File: src/rtl/uart_pkg.sv
// Shared types for the UART transmit arbiter: FSM state encoding,
// tx_status field positions and stop-bit encodings.
package uart_pkg;

  typedef enum logic [1:0] {
    IDLE  = 2'd0,
    GRANT = 2'd1,
    START = 2'd2,
    WAIT  = 2'd3
  } uart_state_e;

  localparam int ST_STROBE    = 0;
  localparam int ST_DBITS_LSB = 1;
  localparam int ST_PARITY    = 5;
  localparam int ST_STOP_LSB  = 6;

  localparam logic [1:0] STOP_ONE = 2'd1;
  localparam logic [1:0] STOP_TWO = 2'd2;

  // 0 is promoted to one stop bit, anything above two is clamped to two.
  function automatic logic [1:0] stop_encode(input logic [1:0] cfg);
    return (cfg == 2'd2 || cfg == 2'd3) ? STOP_TWO : STOP_ONE;
  endfunction

endpackage

File: src/rtl/uart_rr_arbiter.sv
// Combinational round-robin pick: first set request at or after i_rr_ptr,
// wrapping from NUM_REQ-1 back to 0.
module uart_rr_arbiter #(
  parameter int NUM_REQ = 4,
  parameter int PTR_W   = $clog2(NUM_REQ)
) (
  input  logic [NUM_REQ-1:0] i_req,
  input  logic [PTR_W-1:0]   i_rr_ptr,
  output logic               o_any,
  output logic [PTR_W-1:0]   o_winner
);

  logic [PTR_W-1:0] w_idx;

  // Scan from the farthest offset down so the nearest set request wins.
  always_comb begin
    o_any    = 1'b0;
    o_winner = '0;
    w_idx    = '0;
    for (int k = NUM_REQ - 1; k >= 0; k--) begin
      w_idx = PTR_W'((int'(i_rr_ptr) + k) % NUM_REQ);
      if (i_req[w_idx]) begin
        o_any    = 1'b1;
        o_winner = w_idx;
      end
    end
  end

endmodule

File: src/rtl/uart_tx_arbiter.sv
// Round-robin arbiter feeding one UART transmitter. Optional WAIT timeout
// with sticky timeout_err is enabled by defining UART_TX_ARB_TIMEOUT_EN.
//
// state | meaning
// IDLE  | no frame in flight; arbitrate pending requests
// GRANT | one-cycle gnt pulse to the latched winner
// START | one-cycle transmit strobe with latched config
// WAIT  | frame on the wire; leave on tx_done (or timeout)
module uart_tx_arbiter
  import uart_pkg::*;
#(
  parameter int NUM_REQ = 4,
  parameter int DATA_W  = 8
`ifdef UART_TX_ARB_TIMEOUT_EN
  ,
  parameter int TIMEOUT_CYC = 2_000_000
`endif
) (
  input  logic                         clk,
  input  logic                         rst,
  input  logic [NUM_REQ-1:0]           req,
  input  logic [NUM_REQ*DATA_W-1:0]    req_data,
  input  logic [3:0]                   cfg_data_bits,
  input  logic                         cfg_parity_en,
  input  logic [1:0]                   cfg_stop_bits,
  input  logic                         tx_done,
  output logic [NUM_REQ-1:0]           gnt,
  output logic [31:0]                  tx_data,
  output logic [31:0]                  tx_status,
  output logic                         busy,
  output logic [$clog2(NUM_REQ)-1:0]   owner
`ifdef UART_TX_ARB_TIMEOUT_EN
  ,
  output logic                         timeout_err
`endif
);

  localparam int PW = $clog2(NUM_REQ);

  uart_state_e       r_state;
  uart_state_e       w_next;
  logic [PW-1:0]     r_rr_ptr;
  logic [PW-1:0]     r_owner;
  logic [DATA_W-1:0] r_data;
  logic [3:0]        r_data_bits;
  logic              r_parity;
  logic [1:0]        r_stop;
  logic              w_any;
  logic [PW-1:0]     w_winner;
  logic              w_latch;
  logic              w_to_hit;

  uart_rr_arbiter #(
    .NUM_REQ (NUM_REQ),
    .PTR_W   (PW)
  ) u_rr (
    .i_req    (req),
    .i_rr_ptr (r_rr_ptr),
    .o_any    (w_any),
    .o_winner (w_winner)
  );

  assign w_latch = (r_state == IDLE) && w_any;

  always_ff @(posedge clk) begin
    if (rst) begin
      r_state     <= IDLE;
      r_rr_ptr    <= '0;
      r_owner     <= '0;
      r_data      <= '0;
      r_data_bits <= '0;
      r_parity    <= 1'b0;
      r_stop      <= '0;
    end else begin
      r_state <= w_next;
      if (w_latch) begin
        r_owner     <= w_winner;
        r_rr_ptr    <= (w_winner == PW'(NUM_REQ - 1)) ? '0 : w_winner + PW'(1);
        r_data      <= req_data[int'(w_winner)*DATA_W +: DATA_W];
        r_data_bits <= cfg_data_bits;
        r_parity    <= cfg_parity_en;
        r_stop      <= stop_encode(cfg_stop_bits);
      end
    end
  end

  always_comb begin
    w_next = r_state;
    case (r_state)
      IDLE:    if (w_any) w_next = GRANT;
      GRANT:   w_next = START;
      START:   w_next = WAIT;
      WAIT:    if (tx_done || w_to_hit) w_next = IDLE;
      default: w_next = IDLE;
    endcase
  end

`ifdef UART_TX_ARB_TIMEOUT_EN
  localparam int TW = $clog2(TIMEOUT_CYC + 1);

  logic [TW-1:0] r_to_cnt;
  logic          r_timeout_err;

  // Loaded on the way into WAIT so that WAIT lasts exactly TIMEOUT_CYC cycles.
  assign w_to_hit = (r_state == WAIT) && !tx_done && (r_to_cnt == '0);

  always_ff @(posedge clk) begin
    if (rst) begin
      r_to_cnt      <= '0;
      r_timeout_err <= 1'b0;
    end else begin
      if (r_state == START)
        r_to_cnt <= TW'(TIMEOUT_CYC - 1);
      else if (r_state == WAIT && r_to_cnt != '0)
        r_to_cnt <= r_to_cnt - TW'(1);
      if (w_to_hit)
        r_timeout_err <= 1'b1;
    end
  end

  assign timeout_err = r_timeout_err;
`else
  assign w_to_hit = 1'b0;
`endif

  always_comb begin
    gnt = '0;
    if (r_state == GRANT) gnt[r_owner] = 1'b1;
  end

  always_comb begin
    tx_status                       = '0;
    tx_status[ST_STOP_LSB +: 2]     = r_stop;
    tx_status[ST_PARITY]            = r_parity;
    tx_status[ST_DBITS_LSB +: 4]    = r_data_bits;
    tx_status[ST_STROBE]            = (r_state == START);
  end

  assign tx_data = 32'(r_data);
  assign busy    = (r_state != IDLE);
  assign owner   = r_owner;

endmodule
File: config.mk
export PLATFORM = ihp-sg13g2
export DESIGN_NAME = uart_tx_arbiter
export DESIGN_NICKNAME = d
export VERILOG_FILES = /design/src/rtl/uart_pkg.sv /design/src/rtl/uart_rr_arbiter.sv /design/src/rtl/uart_tx_arbiter.sv
export SDC_FILE = /design/constraint.sdc
export NUM_CORES = 1
export LEC_CHECK = 0
export BUFFER_PORTS_ARGS = -buffer_cell sg13g2_buf_4
export CORE_UTILIZATION = 46
export DETAILED_ROUTE_END_ITERATION = 12
export GPL_ROUTABILITY_DRIVEN = 0
export PLACE_DENSITY = 0.95
export SYNTH_ARGS = -nofsm -noshare
export SYNTH_HDL_FRONTEND = slang
export SYNTH_SLANG_ARGS = --single-unit
File: constraint.sdc
create_clock -name clk -period 3.2 [get_ports clk]
set_input_delay 0.32 -clock clk [delete_from_list [all_inputs] [get_ports clk]]
set_output_delay 0.32 -clock clk [all_outputs]
set_load 0.005 [all_outputs]
* Yosys cells after proc, flatten, opt, wreduce, memory -nomap -nowiden *
Index checks and enable logic that the tools add are counted.

operators by class
  add/subtract/negate cells = 4
  order comparisons = 6
  equality and inequality tests = 8
  shift-type cells = 1
  multiplexer cells = 24
  reduce and logical (&&, ||, !) cells = 6

operator list
  operator                                                                              number
  32-bit by 6-bit indexed part select with 8-bit output                                 1
  2-bit 2-to-1 mux                                                                      8
  2-bit by 3-bit < comparator with 1-bit output (second input constant)                 5
  2-bit == test (second input constant)                                                 5
  1-bit 2-to-1 mux                                                                      9
  1-bit binary-select mux with 2-bit select                                             4
  2-bit case mux with 4 select lines                                                    1
  2-bit by 1-bit adder with 2-bit output (second input constant)                        2
  2-bit adder (second input constant)                                                   2
  4-bit 2-to-1 mux                                                                      1
  2-bit != test (second input constant)                                                 2
  1-bit demux with 2-bit select                                                         1
  2-bit by 1-bit == test with 1-bit output (second input constant)                      1
  2-bit by 1-bit greater-or-equal comparator with 1-bit output (second input constant)  1
  1-bit logical AND                                                                     2
  2-bit logical NOT                                                                     1
  2-bit AND reduction                                                                   1
  2-bit nonzero test                                                                    1
  1-bit logical OR                                                                      1

storage, ports and cells
  flip-flop bits (word level) = 21

* Logic depth before layout (Yosys ltp) *
Gate-level depths: netlist of the first run.

  word-level depth = 9
  depth in mapped cells = 8
  mapped depth without buffers = 6

* Hierarchy *
Synthesis of the first run repeated with hierarchy kept, for this count alone.

unflattened totals
  cells, all modules = 177
  area, all modules = 2627.3 um^2

modules (own cells, without submodules)
  module           times used  cells an instance  area an instance (um^2)  seq. area each (um^2)
  uart_tx_arbiter  1           165                2496.6                   1028.8
  uart_rr_arbiter  1           12                 130.6                    0.0

* Least setup slack after synthesis of the first run *
Ideal clock, no wire load.

  path kind = input to register
  start = in req[0]
  end = reg r_data[4]
  setup time = 0.123 ns
  data arrival time = 1.143 ns
  slack = 1.934 ns
  stages = 7
  cells stage by stage = mux2_1 > a221oi_1 > buf_8 > buf_16 > mux2_1 > nor3_1 > nor3_2

on the way
  word-level cells in the longest chain between the ends = 7
  elaborated cells between the ends (all ways) = 18
  classes of those cells = shift: 1; mux: 16; reduce/logical: 1

ends and longest elaborated chain
  element                                                                                     line                                          source
  start, declared                                                                             uart_tx_arbiter.sv:21                         input logic [NUM_REQ-1:0] req,
  1-bit binary-select mux with 2-bit select                                                   uart_rr_arbiter.sv:22                         if (i_req[w_idx]) begin
  1-bit 2-to-1 mux (not written as such)                                                      uart_rr_arbiter.sv:22
  2-bit 2-to-1 mux or 1-bit 2-to-1 mux (tied branches) (4 in series)                          uart_rr_arbiter.sv:22
  32-bit by 6-bit indexed part select with 8-bit output or 1-bit logical AND (tied branches)  uart_tx_arbiter.sv:79, uart_tx_arbiter.sv:63
  end signal, assigned                                                                        uart_tx_arbiter.sv:79                         r_data <= req_data[int'(w_winner)*DATA_W +: DATA_W];
  end, declared                                                                               uart_tx_arbiter.sv:44                         logic [DATA_W-1:0] r_data;

Several ways; a longest one is shown, not always the timed one. The select of a mux whose other input is x is not followed.
A chain may end at the register's enable or synchronous reset.

* Final worst setup path of the first run *
  start = reg r_rr_ptr[1]
  end = reg r_data[2]

on the way
  word-level cells in the longest chain between the ends = 8
  elaborated cells between the ends (all ways) = 21
  classes of those cells = add/sub: 3; shift: 1; mux: 16; reduce/logical: 1

ends and longest elaborated chain
  element                                                                                     line                                          source
  start, declared                                                                             uart_tx_arbiter.sv:42                         logic [PW-1:0] r_rr_ptr;
  start signal, assigned                                                                      uart_tx_arbiter.sv:78                         r_rr_ptr <= (w_winner == PW'(NUM_REQ - 1)) ? '0 : w_winner + PW'(1);
  2-bit adder                                                                                 uart_rr_arbiter.sv:21                         w_idx = PTR_W'((int'(i_rr_ptr) + k) % NUM_REQ);
  1-bit binary-select mux with 2-bit select                                                   uart_rr_arbiter.sv:22
  1-bit 2-to-1 mux (not written as such)                                                      uart_rr_arbiter.sv:22
  2-bit 2-to-1 mux or 1-bit 2-to-1 mux (tied branches) (4 in series)                          uart_rr_arbiter.sv:22
  32-bit by 6-bit indexed part select with 8-bit output or 1-bit logical AND (tied branches)  uart_tx_arbiter.sv:79, uart_tx_arbiter.sv:63

Several ways; a longest one is shown, not always the timed one. The select of a mux whose other input is x is not followed.

==> impl_metrics.tcl, run 1 <==
set metrics [dict create \
    setup_total_negative_slack_ns 0 \
    crit_path_end_kind "flip-flop" \
    synth_sequential_area_ratio 0.397 \
    fin_skew_ns 0.00463 \
    netSwitchingFraction 0.214 \
    fmax_ghz 0.550 \
    antenna_found_initial 0 \
    pre_cts_setup_slack_ns 1.27 \
    final_area_sq_mm 0.00374 \
    dpl-instance-area_sq_mm 0.00365 \
    clock_tree.buffer_depth 2 \
    grt_pass1_vias 1326 \
    drv_fanout 0 \
    power_uw 705 \
    metal2_wl_um 3510 \
    crit_path_kind "flip-flop to flip-flop" \
    critical_path.max_fanout 8 \
    post_cts.repair.setup_buffers 0 \
    fin_crit_ns 1.82 \
    detailedRoute.firstIterationViolations 109 \
    synth_cells 181 \
    post-route-drc-count 0 \
    finish.cell_count_without_fillers 275 \
    critical_path_at_ns 1.89 \
    clk_root_buffer_cell "sg13g2_buf_4" \
    finalHoldViolCount 0 \
    clk_pin_slew_worst_paths_ns 0.04 \
    max_stage_delay_ns 0.53 \
    finish.net_count 320 \
    drtPass1Iterations 4 \
    fp.dieW_um 110 \
    top_level_ports 117 \
    tritoncts "built" \
    smallest_setup_slack_after_layout_ns 1.38 \
    clock-sinks 21 \
    max-vdd-ir-drop_mv 1.50 \
    mapped_area_sq_mm 0.00259 \
    power.clock.fraction 0.169 \
    timing.critical_path.cells "mux2_1, a221oi_1, buf_1, mux4_1, nand2_1, a21oi_1" \
    ys_warn_count 1 \
    track_usage 0.0760 \
    num_tap_cells 0 \
    critical_path.slowest_cell "sg13g2_a221oi_1" \
    postSynthAreaPerCell_sq_um 14.3 \
    path_category_of_the_worst_min_delay_check "input pin to flip-flop" \
    antenna_cells 0 \
    top_layer_used "Metal4" \
    globalRoute.totalOverflow 0 \
    outcome "finished, final reports clean" \
    number_of_buffers_inserted_during_clock_tree_synthesis 5 \
    rsz0062_at_grt "no" \
    drv_cap 0 \
    p_leak_nw 127 \
    whs_path_depth 2 \
    power-per-cell-area_mw_per_mm2 189 \
    share_of_layout_cells_above_drive_strength_1 0.276 \
    cts.hold.buffers_added 0 \
    final_setup_violation_count 0 \
    die_footprint_sq_mm 0.0121 \
    timing_max_transition_violations_final 0 \
    p_switching_uw 151 \
    wire_length_reported_by_the_detailed_router_um 6560 \
    worst_slew_margin_rel 0.753 \
    post-route-util 0.699 \
    worst_slew_pin_slew_ns 0.618 \
    postCtsResizedCells 0 \
    critical_path.startpoint_type "flip-flop" \
    place_hpwl_um 5820 \
    area_delta_synth_final_pct 44.0 \
    detail_route.wl_per_cell_um 23.9 \
    placement_rows 19 \
    wl_metal4_um 145 \
    cts.htree.levels 2 \
    synth_cell_types 27 \
    postRouteAntennaNets 0 \
    fin_hold_ws_ns 0.270 \
    grt_start_max_net_pins 9 \
    initial_utilization 0.486 \
    metal3_length_um 2910 \
    power.share.combinational 0.257 \
    die_h_um 110 \
    via_count 1203 \
    dp_cells 267 \
    design.core.area_sq_mm 0.00534 \
    crit_required_ns 3.27 \
    clock_latency_ns 0.19 \
    synth_flop_cell "sg13g2_dfrbpq_1" \
    finalCritPeriodShare 0.568 \
    io_buffers 67 \
    vias_per_cell 4.37 \
    grt_first_pass_wirelength_um 9810 \
    power.sequential.fraction 0.574 \
    internal_power_contribution_uw 554 \
    synth.ff_latch_count 21 \
    worstRegToRegCells 6 \
]
## placed cells by master, fill, tap and decap left out, types with 4 or more instances in the layout
cell,netlist,routed
sg13g2_tielo,1,48
sg13g2_o21ai_1,5,5
sg13g2_nand2_1,25,25
sg13g2_nor3_1,4,4
sg13g2_mux2_1,11,11
sg13g2_inv_1,6,9
sg13g2_buf_1,52,8
sg13g2_buf_4,0,72
sg13g2_tiehi,1,21
sg13g2_a21oi_1,19,19
sg13g2_dfrbpq_1,21,21
sg13g2_nor2_1,7,7
## state kept, by name, summed over array words and instances (netlist names)
name / count
r_data: 8
r_data_bits: 4
owner: 2
r_rr_ptr: 2
r_state: 2
r_stop: 2
r_parity: 1
## cell usage after synthesis (4+ instances only)
cell type	n	share of area
sg13g2_buf_1	52	0.15
sg13g2_nand2_1	25	0.070
sg13g2_dfrbpq_1	21	0.40
sg13g2_a21oi_1	19	0.066
sg13g2_mux2_1	11	0.077
sg13g2_nor2_1	7	0.020
sg13g2_inv_1	6	0.013
sg13g2_o21ai_1	5	0.017
sg13g2_nor3_1	4	0.014
## power groups by stage
stage / Combinational [mW] / Clock (mW) / Sequential [mW]
6_report: 0.181 / 0.119 / 0.405
5_1_grt: 0.200 / 0.134 / 0.408
4_1_cts: 0.179 / 0.123 / 0.405
3_5_place_dp: 0.178 / 0 / 0.410
3_3_place_gp: 0.173 / 0 / 0.408
2_1_floorplan: 0.119 / 0 / 0.406
## path summary, 6_finish.rpt
| path | startpoint | end | slack, ns |
|---|---|---|---|
| worst max-delay path | r_rr_ptr[1] | r_data[2] | 1.38 |
| worst min-delay path | rst | r_data_bits[0] | 0.27 |
| worst max register to register | r_rr_ptr[1] | r_data[2] | 1.38 |
| worst min register to register | r_data_bits[0] | r_data_bits[0] | 0.30 |
## cell type report
cell class,instances,area [sq um]
Fill cell,259,1610
Tie cell,69,501
Clock buffer,5,72.6
Inverter,6,32.7
Sequential cell,21,1030
Clock inverter,3,16.3
Multi-Input combinational cell,96,1050
Timing Repair Buffer,75,1030
## logic make-up after synthesis
family / after synthesis / share of synthesized area
DFF: 21 / 0.397
other: 2 / 0.00559
AOI/OAI and AO/OA: 30 / 0.113
and+or+nand+nor: 51 / 0.167
buffers and inverters: 62 / 0.192
muxes: 14 / 0.121
xor gates and xnor gates: 1 / 0.00559
## critical path, delay by kind of cell (launching register included)
kind / cells / cell delay, ns
compound gates: 2 / 0.59
mux: 2 / 0.48
buf+inv: 1 / 0.36
flops: 1 / 0.23
simple gates: 1 / 0.05
## layer usage
metal | GRT usage | vias up
Metal1 | - | 693
Metal2 | 0.197 | 491
Metal3 | 0.115 | 19
Metal4 | 0.00238 | 0
Metal5 | 0 | -
No activity file was read; power rests on OpenSTA's default activity.
==> run 2, diff against run 1 <==
--- a/config.mk
+++ b/config.mk
@@ -6,10 +6,10 @@
 export NUM_CORES = 1
 export LEC_CHECK = 0
 export BUFFER_PORTS_ARGS = -buffer_cell sg13g2_buf_4
-export CORE_UTILIZATION = 46
+export CORE_UTILIZATION = 39
 export DETAILED_ROUTE_END_ITERATION = 12
 export GPL_ROUTABILITY_DRIVEN = 0
-export PLACE_DENSITY = 0.95
+export PLACE_DENSITY = 0.88
 export SYNTH_ARGS = -nofsm -noshare
 export SYNTH_HDL_FRONTEND = slang
 export SYNTH_SLANG_ARGS = --single-unit
==> constraint.sdc (replaced) <==
create_clock -name clk -period 1.55 [get_ports clk]
set_input_delay 0.155 -clock clk [delete_from_list [all_inputs] [get_ports clk]]
set_output_delay 0.155 -clock clk [all_outputs]
set_load 0.005 [all_outputs]
==> impl_metrics.tcl, run 2 (synthesized netlist as in run 1, its figures left out) <==
set metrics [dict create \
    clk_root_buffer_cell "sg13g2_buf_4" \
    die_footprint_sq_mm 0.0136 \
    final_area_sq_mm 0.00378 \
    drv_fanout 0 \
    tritoncts "built" \
    crit_path_kind "flip-flop to flip-flop" \
    max-vdd-ir-drop_mv 6.73 \
    grt_pass1_vias 1414 \
    via_count 1290 \
    final_setup_violation_count 0 \
    timing.rr.start "r_rr_ptr[1]" \
    drv_cap 0 \
    clock-sinks 21 \
    worst_slew_pin_slew_ns 0.367 \
    smallest_setup_slack_after_layout_ns 0.158 \
    critical_path.max_fanout 8 \
    fp.dieW_um 117 \
    vias_per_cell 4.61 \
    grt_first_pass_wirelength_um 10300 \
    pre_cts_setup_slack_ns 0.168 \
    registers_with_the_most_flip_flops "r_data (8), r_data_bits (4)" \
    outcome "finished, final reports clean" \
    crit_path_end_kind "flip-flop" \
    worstRegToRegCells 7 \
    critical_path_at_ns 1.46 \
    place_hpwl_um 6030 \
    clock_latency_ns 0.19 \
    rsz0062_at_grt "no" \
    detailedRoute.firstIterationViolations 76 \
    crit_end "r_data[6]" \
    setup.reg_to_reg.worst_slack_ns 0.16 \
    cts.htree.levels 2 \
    largest_register_ff_count 8 \
    number_of_buffers_inserted_during_clock_tree_synthesis 5 \
    detail_route.wl_per_cell_um 24.4 \
    power-per-cell-area_mw_per_mm2 387 \
    initial_utilization 0.403 \
    post_cts.repair.setup_buffers 0 \
    largest_register "r_data" \
    globalRoute.totalOverflow 0 \
    post-route-drc-count 0 \
    worst_slew_margin_rel 0.854 \
    drtPass1Iterations 4 \
    power_mw 1.46 \
    num_tap_cells 0 \
    clk_pin_slew_worst_paths_ns 0.04 \
    crit_start "r_rr_ptr[1]" \
    area_delta_synth_final_pct 45.5 \
    cts.hold.buffers_added 0 \
    path_category_of_the_worst_min_delay_check "input pin to flip-flop" \
    r2r_end "r_data[6]" \
    crit_required_ns 1.62 \
    layout.cells.most_common_list "sg13g2_buf_4, sg13g2_tielo, sg13g2_nand2_1" \
    timing_max_transition_violations_final 0 \
    io_buffers 67 \
    share_of_layout_cells_above_drive_strength_1 0.279 \
    critical_path.startpoint_type "flip-flop" \
    dpl-instance-area_sq_mm 0.00369 \
    wire_length_reported_by_the_detailed_router_um 6850 \
    top_level_ports 117 \
    finalHoldViolCount 0 \
    fin_crit_ns 1.39 \
    mostFrequentLayoutCell "sg13g2_buf_4" \
    postRouteAntennaNets 0 \
    antenna_cells 0 \
    setup_total_negative_slack_ns 0 \
    placement_rows 21 \
    antenna_found_initial 0 \
    finalCritPeriodShare 0.898 \
    fin_skew_ns 0.00348 \
    die_h_um 117 \
    finish.net_count 325 \
    clock_tree.buffer_depth 2 \
    postCtsResizedCells 0 \
    fmax_ghz 0.718 \
    grt_start_max_net_pins 9 \
    track_usage 0.0698 \
    p_leak_nw 188 \
    design.core.area_sq_mm 0.00644 \
]
==> run 2: cell count changes in the layout (fill, tap and decap cells not counted) <==
cell / delta
sg13g2_buf_1: +3
sg13g2_buf_2: +2
==> run 2: how the worst min path moves through the flow <==
stage / startpoint / cells after the start / end
6_report: rst / 2 / r_data_bits[0]
5_1_grt: rst / 2 / r_state[0]
4_1_cts: rst / 2 / r_state[0]
3_5_place_dp: r_data_bits[2] / 2 / r_data_bits[2]
3_3_place_gp: r_data_bits[0] / 2 / r_data_bits[0]
2_1_floorplan: cfg_data_bits[0] / 2 / r_data_bits[0]
==> run 2: per-stage QoR <==
stage               std cells  utilization  hold WS (ns)
finish                    280        0.586         0.105
global route              280        0.586        0.0933
CTS                       280        0.586         0.101
detailed placement        272        0.573         0.288
global placement          272        0.573         0.285
floorplan                 248            -         0.260
==> run 2: per-layer routing <==
| layer | vias to the layer above | GRT usage | wire, um |
|---|---|---|---|
| Metal5 | - | 0 | 0 |
| Metal4 | 0 | 0.00386 | 168 |
| Metal3 | 22 | 0.102 | 2920 |
| Metal2 | 567 | 0.185 | 3760 |
| Metal1 | 701 | - | - |
==> run 2: cell type report <==
| class | count | area [sq um] |
|---|---|---|
| clock buffer | 5 | 72.6 |
| clock inverter | 3 | 16.3 |
| fill | 365 | 2660 |
| inverter | 6 | 32.7 |
| multi-input combinational | 96 | 1050 |
| sequential | 21 | 1030 |
| tie | 69 | 501 |
| timing repair buffer | 80 | 1070 |
==> run 2: power by group <==
group	switching [mW]	total (mW)	internal, mW
logic	0.165	0.381	0.216
registers	0.0287	0.838	0.809
clock network	0.119	0.244	0.125
==> run 2: critical path: stages, from the launching register on <==
cell	delay, ns
sg13g2_dfrbpq_1	0.23
sg13g2_mux2_1	0.18
sg13g2_a221oi_1	0.15
sg13g2_buf_2	0.17
sg13g2_buf_2	0.19
sg13g2_mux2_1	0.19
sg13g2_a22oi_1	0.09
sg13g2_a21oi_1	0.07
==> run 3, diff against run 2 <==
--- a/config.mk
+++ b/config.mk
@@ -6,10 +6,10 @@
 export NUM_CORES = 1
 export LEC_CHECK = 0
 export BUFFER_PORTS_ARGS = -buffer_cell sg13g2_buf_4
-export CORE_UTILIZATION = 39
+export CORE_UTILIZATION = 43
 export DETAILED_ROUTE_END_ITERATION = 12
 export GPL_ROUTABILITY_DRIVEN = 0
-export PLACE_DENSITY = 0.88
+export PLACE_DENSITY = 0.92
 export SYNTH_ARGS = -nofsm -noshare
 export SYNTH_HDL_FRONTEND = slang
 export SYNTH_SLANG_ARGS = --single-unit
==> constraint.sdc (replaced) <==
create_clock -name clk -period 1.5 [get_ports clk]
set_input_delay 0.15 -clock clk [delete_from_list [all_inputs] [get_ports clk]]
set_output_delay 0.15 -clock clk [all_outputs]
set_load 0.005 [all_outputs]
==> impl_metrics.tcl, run 3 (synthesized netlist as in run 1, its figures left out) <==
set metrics [dict create \
    power-per-cell-area_mw_per_mm2 401 \
    path_category_of_the_worst_min_delay_check "input pin to flip-flop" \
    worst_slew_margin_rel 0.861 \
    largest_register_ff_count 8 \
    critical_path.startpoint_type "flip-flop" \
    worst_hold_startpoint "rst" \
    area_delta_synth_final_pct 45.6 \
    die_footprint_sq_mm 0.0127 \
    final_setup_violation_count 0 \
    worstRegToRegCells 7 \
    worst_slew_pin_slew_ns 0.347 \
    initial_utilization 0.444 \
    fmax_ghz 0.741 \
    crit_path_kind "flip-flop to flip-flop" \
    die_h_um 113 \
    timing_max_transition_violations_final 0 \
    critical_path.max_fanout 8 \
    via_count 1260 \
    tritoncts "built" \
    mostFrequentLayoutCell "sg13g2_buf_4" \
    crit_start "r_rr_ptr[1]" \
    post-route-drc-count 0 \
    metal2_wl_um 3520 \
    number_of_buffers_inserted_during_clock_tree_synthesis 5 \
    outcome "finished, final reports clean" \
    postCtsResizedCells 0 \
    crit_required_ns 1.57 \
    final_area_sq_mm 0.00378 \
    clock_latency_ns 0.19 \
    timing.critical_path.cells "mux2_1, a221oi_1, buf_2, buf_1, mux2_1, nor3_1, nor3_2" \
    drv_cap 0 \
    rsz0062_at_grt "no" \
    grt_start_max_net_pins 9 \
    antenna_found_initial 0 \
    placement_rows 20 \
    detailedRoute.firstIterationViolations 67 \
    p_leak_nw 153 \
    crit_end "r_data[7]" \
    critical_path_at_ns 1.42 \
    critical_path.slowest_cell "sg13g2_dfrbpq_1" \
    design.core.area_sq_mm 0.00584 \
    top_level_ports 117 \
    setup_total_negative_slack_ns 0 \
    fin_crit_ns 1.35 \
    finish.net_count 323 \
    max_stage_delay_ns 0.23 \
    dpl-instance-area_sq_mm 0.00369 \
    finalHoldViolCount 0 \
    grt_first_pass_wirelength_um 9790 \
    cts.htree.levels 2 \
    largest_register "r_data" \
    antenna_cells 0 \
    vias_per_cell 4.53 \
    registers_with_the_most_flip_flops "r_data (8), r_data_bits (4)" \
    critPathMostFrequentCell "sg13g2_mux2_1" \
    finish.cell_count_without_fillers 278 \
    wire_length_reported_by_the_detailed_router_um 6550 \
    post-route-util 0.647 \
    max-vdd-ir-drop_mv 3.63 \
    finalCritPeriodShare 0.900 \
    fp.dieW_um 113 \
    share_of_layout_cells_above_drive_strength_1 0.284 \
    globalRoute.totalOverflow 0 \
    drtPass1Iterations 4 \
    setup.reg_to_reg.worst_slack_ns 0.15 \
    clock_tree.buffer_depth 2 \
    r2r_end "r_data[7]" \
    fin_skew_ns 0.00285 \
    timing.rr.start "r_rr_ptr[1]" \
    clk_pin_slew_worst_paths_ns 0.04 \
    place_hpwl_um 5750 \
    detail_route.wl_per_cell_um 23.6 \
    clock-sinks 21 \
    cts.hold.buffers_added 0 \
    wl_metal4_um 136 \
    grt_pass1_vias 1412 \
    io_buffers 67 \
    num_tap_cells 0 \
    dp_cells 270 \
    post_cts.repair.setup_buffers 0 \
    drv_fanout 0 \
    postRouteAntennaNets 0 \
    metal3_length_um 2900 \
    clk_root_buffer_cell "sg13g2_buf_4" \
    pre_cts_setup_slack_ns 0.158 \
    track_usage 0.0718 \
    layout.cells.most_common_list "sg13g2_buf_4, sg13g2_tielo, sg13g2_nand2_1" \
    crit_path_end_kind "flip-flop" \
    smallest_setup_slack_after_layout_ns 0.150 \
]
run 3: changes by cell type in the layout (fill, tap and decap cells not counted):
cell          change
sg13g2_buf_8      +1
sg13g2_buf_1      -3
run 3: power by group:
| part | total (mW) | internal (mW) | switching [mW] |
|---|---|---|---|
| logic | 0.398 | 0.228 | 0.170 |
| clock network | 0.253 | 0.129 | 0.124 |
| registers | 0.863 | 0.836 | 0.0273 |
run 3: metal layers:
metal,global-route usage,share of wire,vias up
Metal2,0.181,0.54,531
Metal1,-,-,699
Metal4,0,0.021,0
Metal3,0.114,0.44,30
Metal5,0,0,-
run 3: how the worst min path moves through the flow:
stage | end | cells past startpoint
2_1_floorplan | r_data_bits[0] | 2
3_3_place_gp | r_data[3] | 2
3_5_place_dp | r_data[3] | 2
4_1_cts | r_data_bits[0] | 2
5_1_grt | r_data_bits[0] | 2
6_report | r_data_bits[0] | 2
run 3: metrics by stage:
stage	hold slack [ns]	total power, mW
floorplan	0.255	1.12
global placement	0.284	1.25
detailed placement	0.290	1.26
CTS	0.109	1.52
global route	0.110	1.60
finish	0.116	1.51
run 3: worst max-delay path, delay by kind of cell, from the launching register on:
kind | cells | cell delay, ns
AOI/OAI and AO/OA | 1 | 0.16
DFF | 1 | 0.23
muxes | 2 | 0.36
buffers and inverters | 2 | 0.32
and+or+nand+nor | 2 | 0.17
run 3: layout make-up:
type | instances | area [sq um]
clock buffers | 5 | 72.6
inverters | 6 | 32.7
clock inverters | 3 | 16.3
tie cells | 69 | 501
multi-input cells | 96 | 1050
fillers | 315 | 2060
repair buffers | 78 | 1070
flip-flops and latches | 21 | 1030
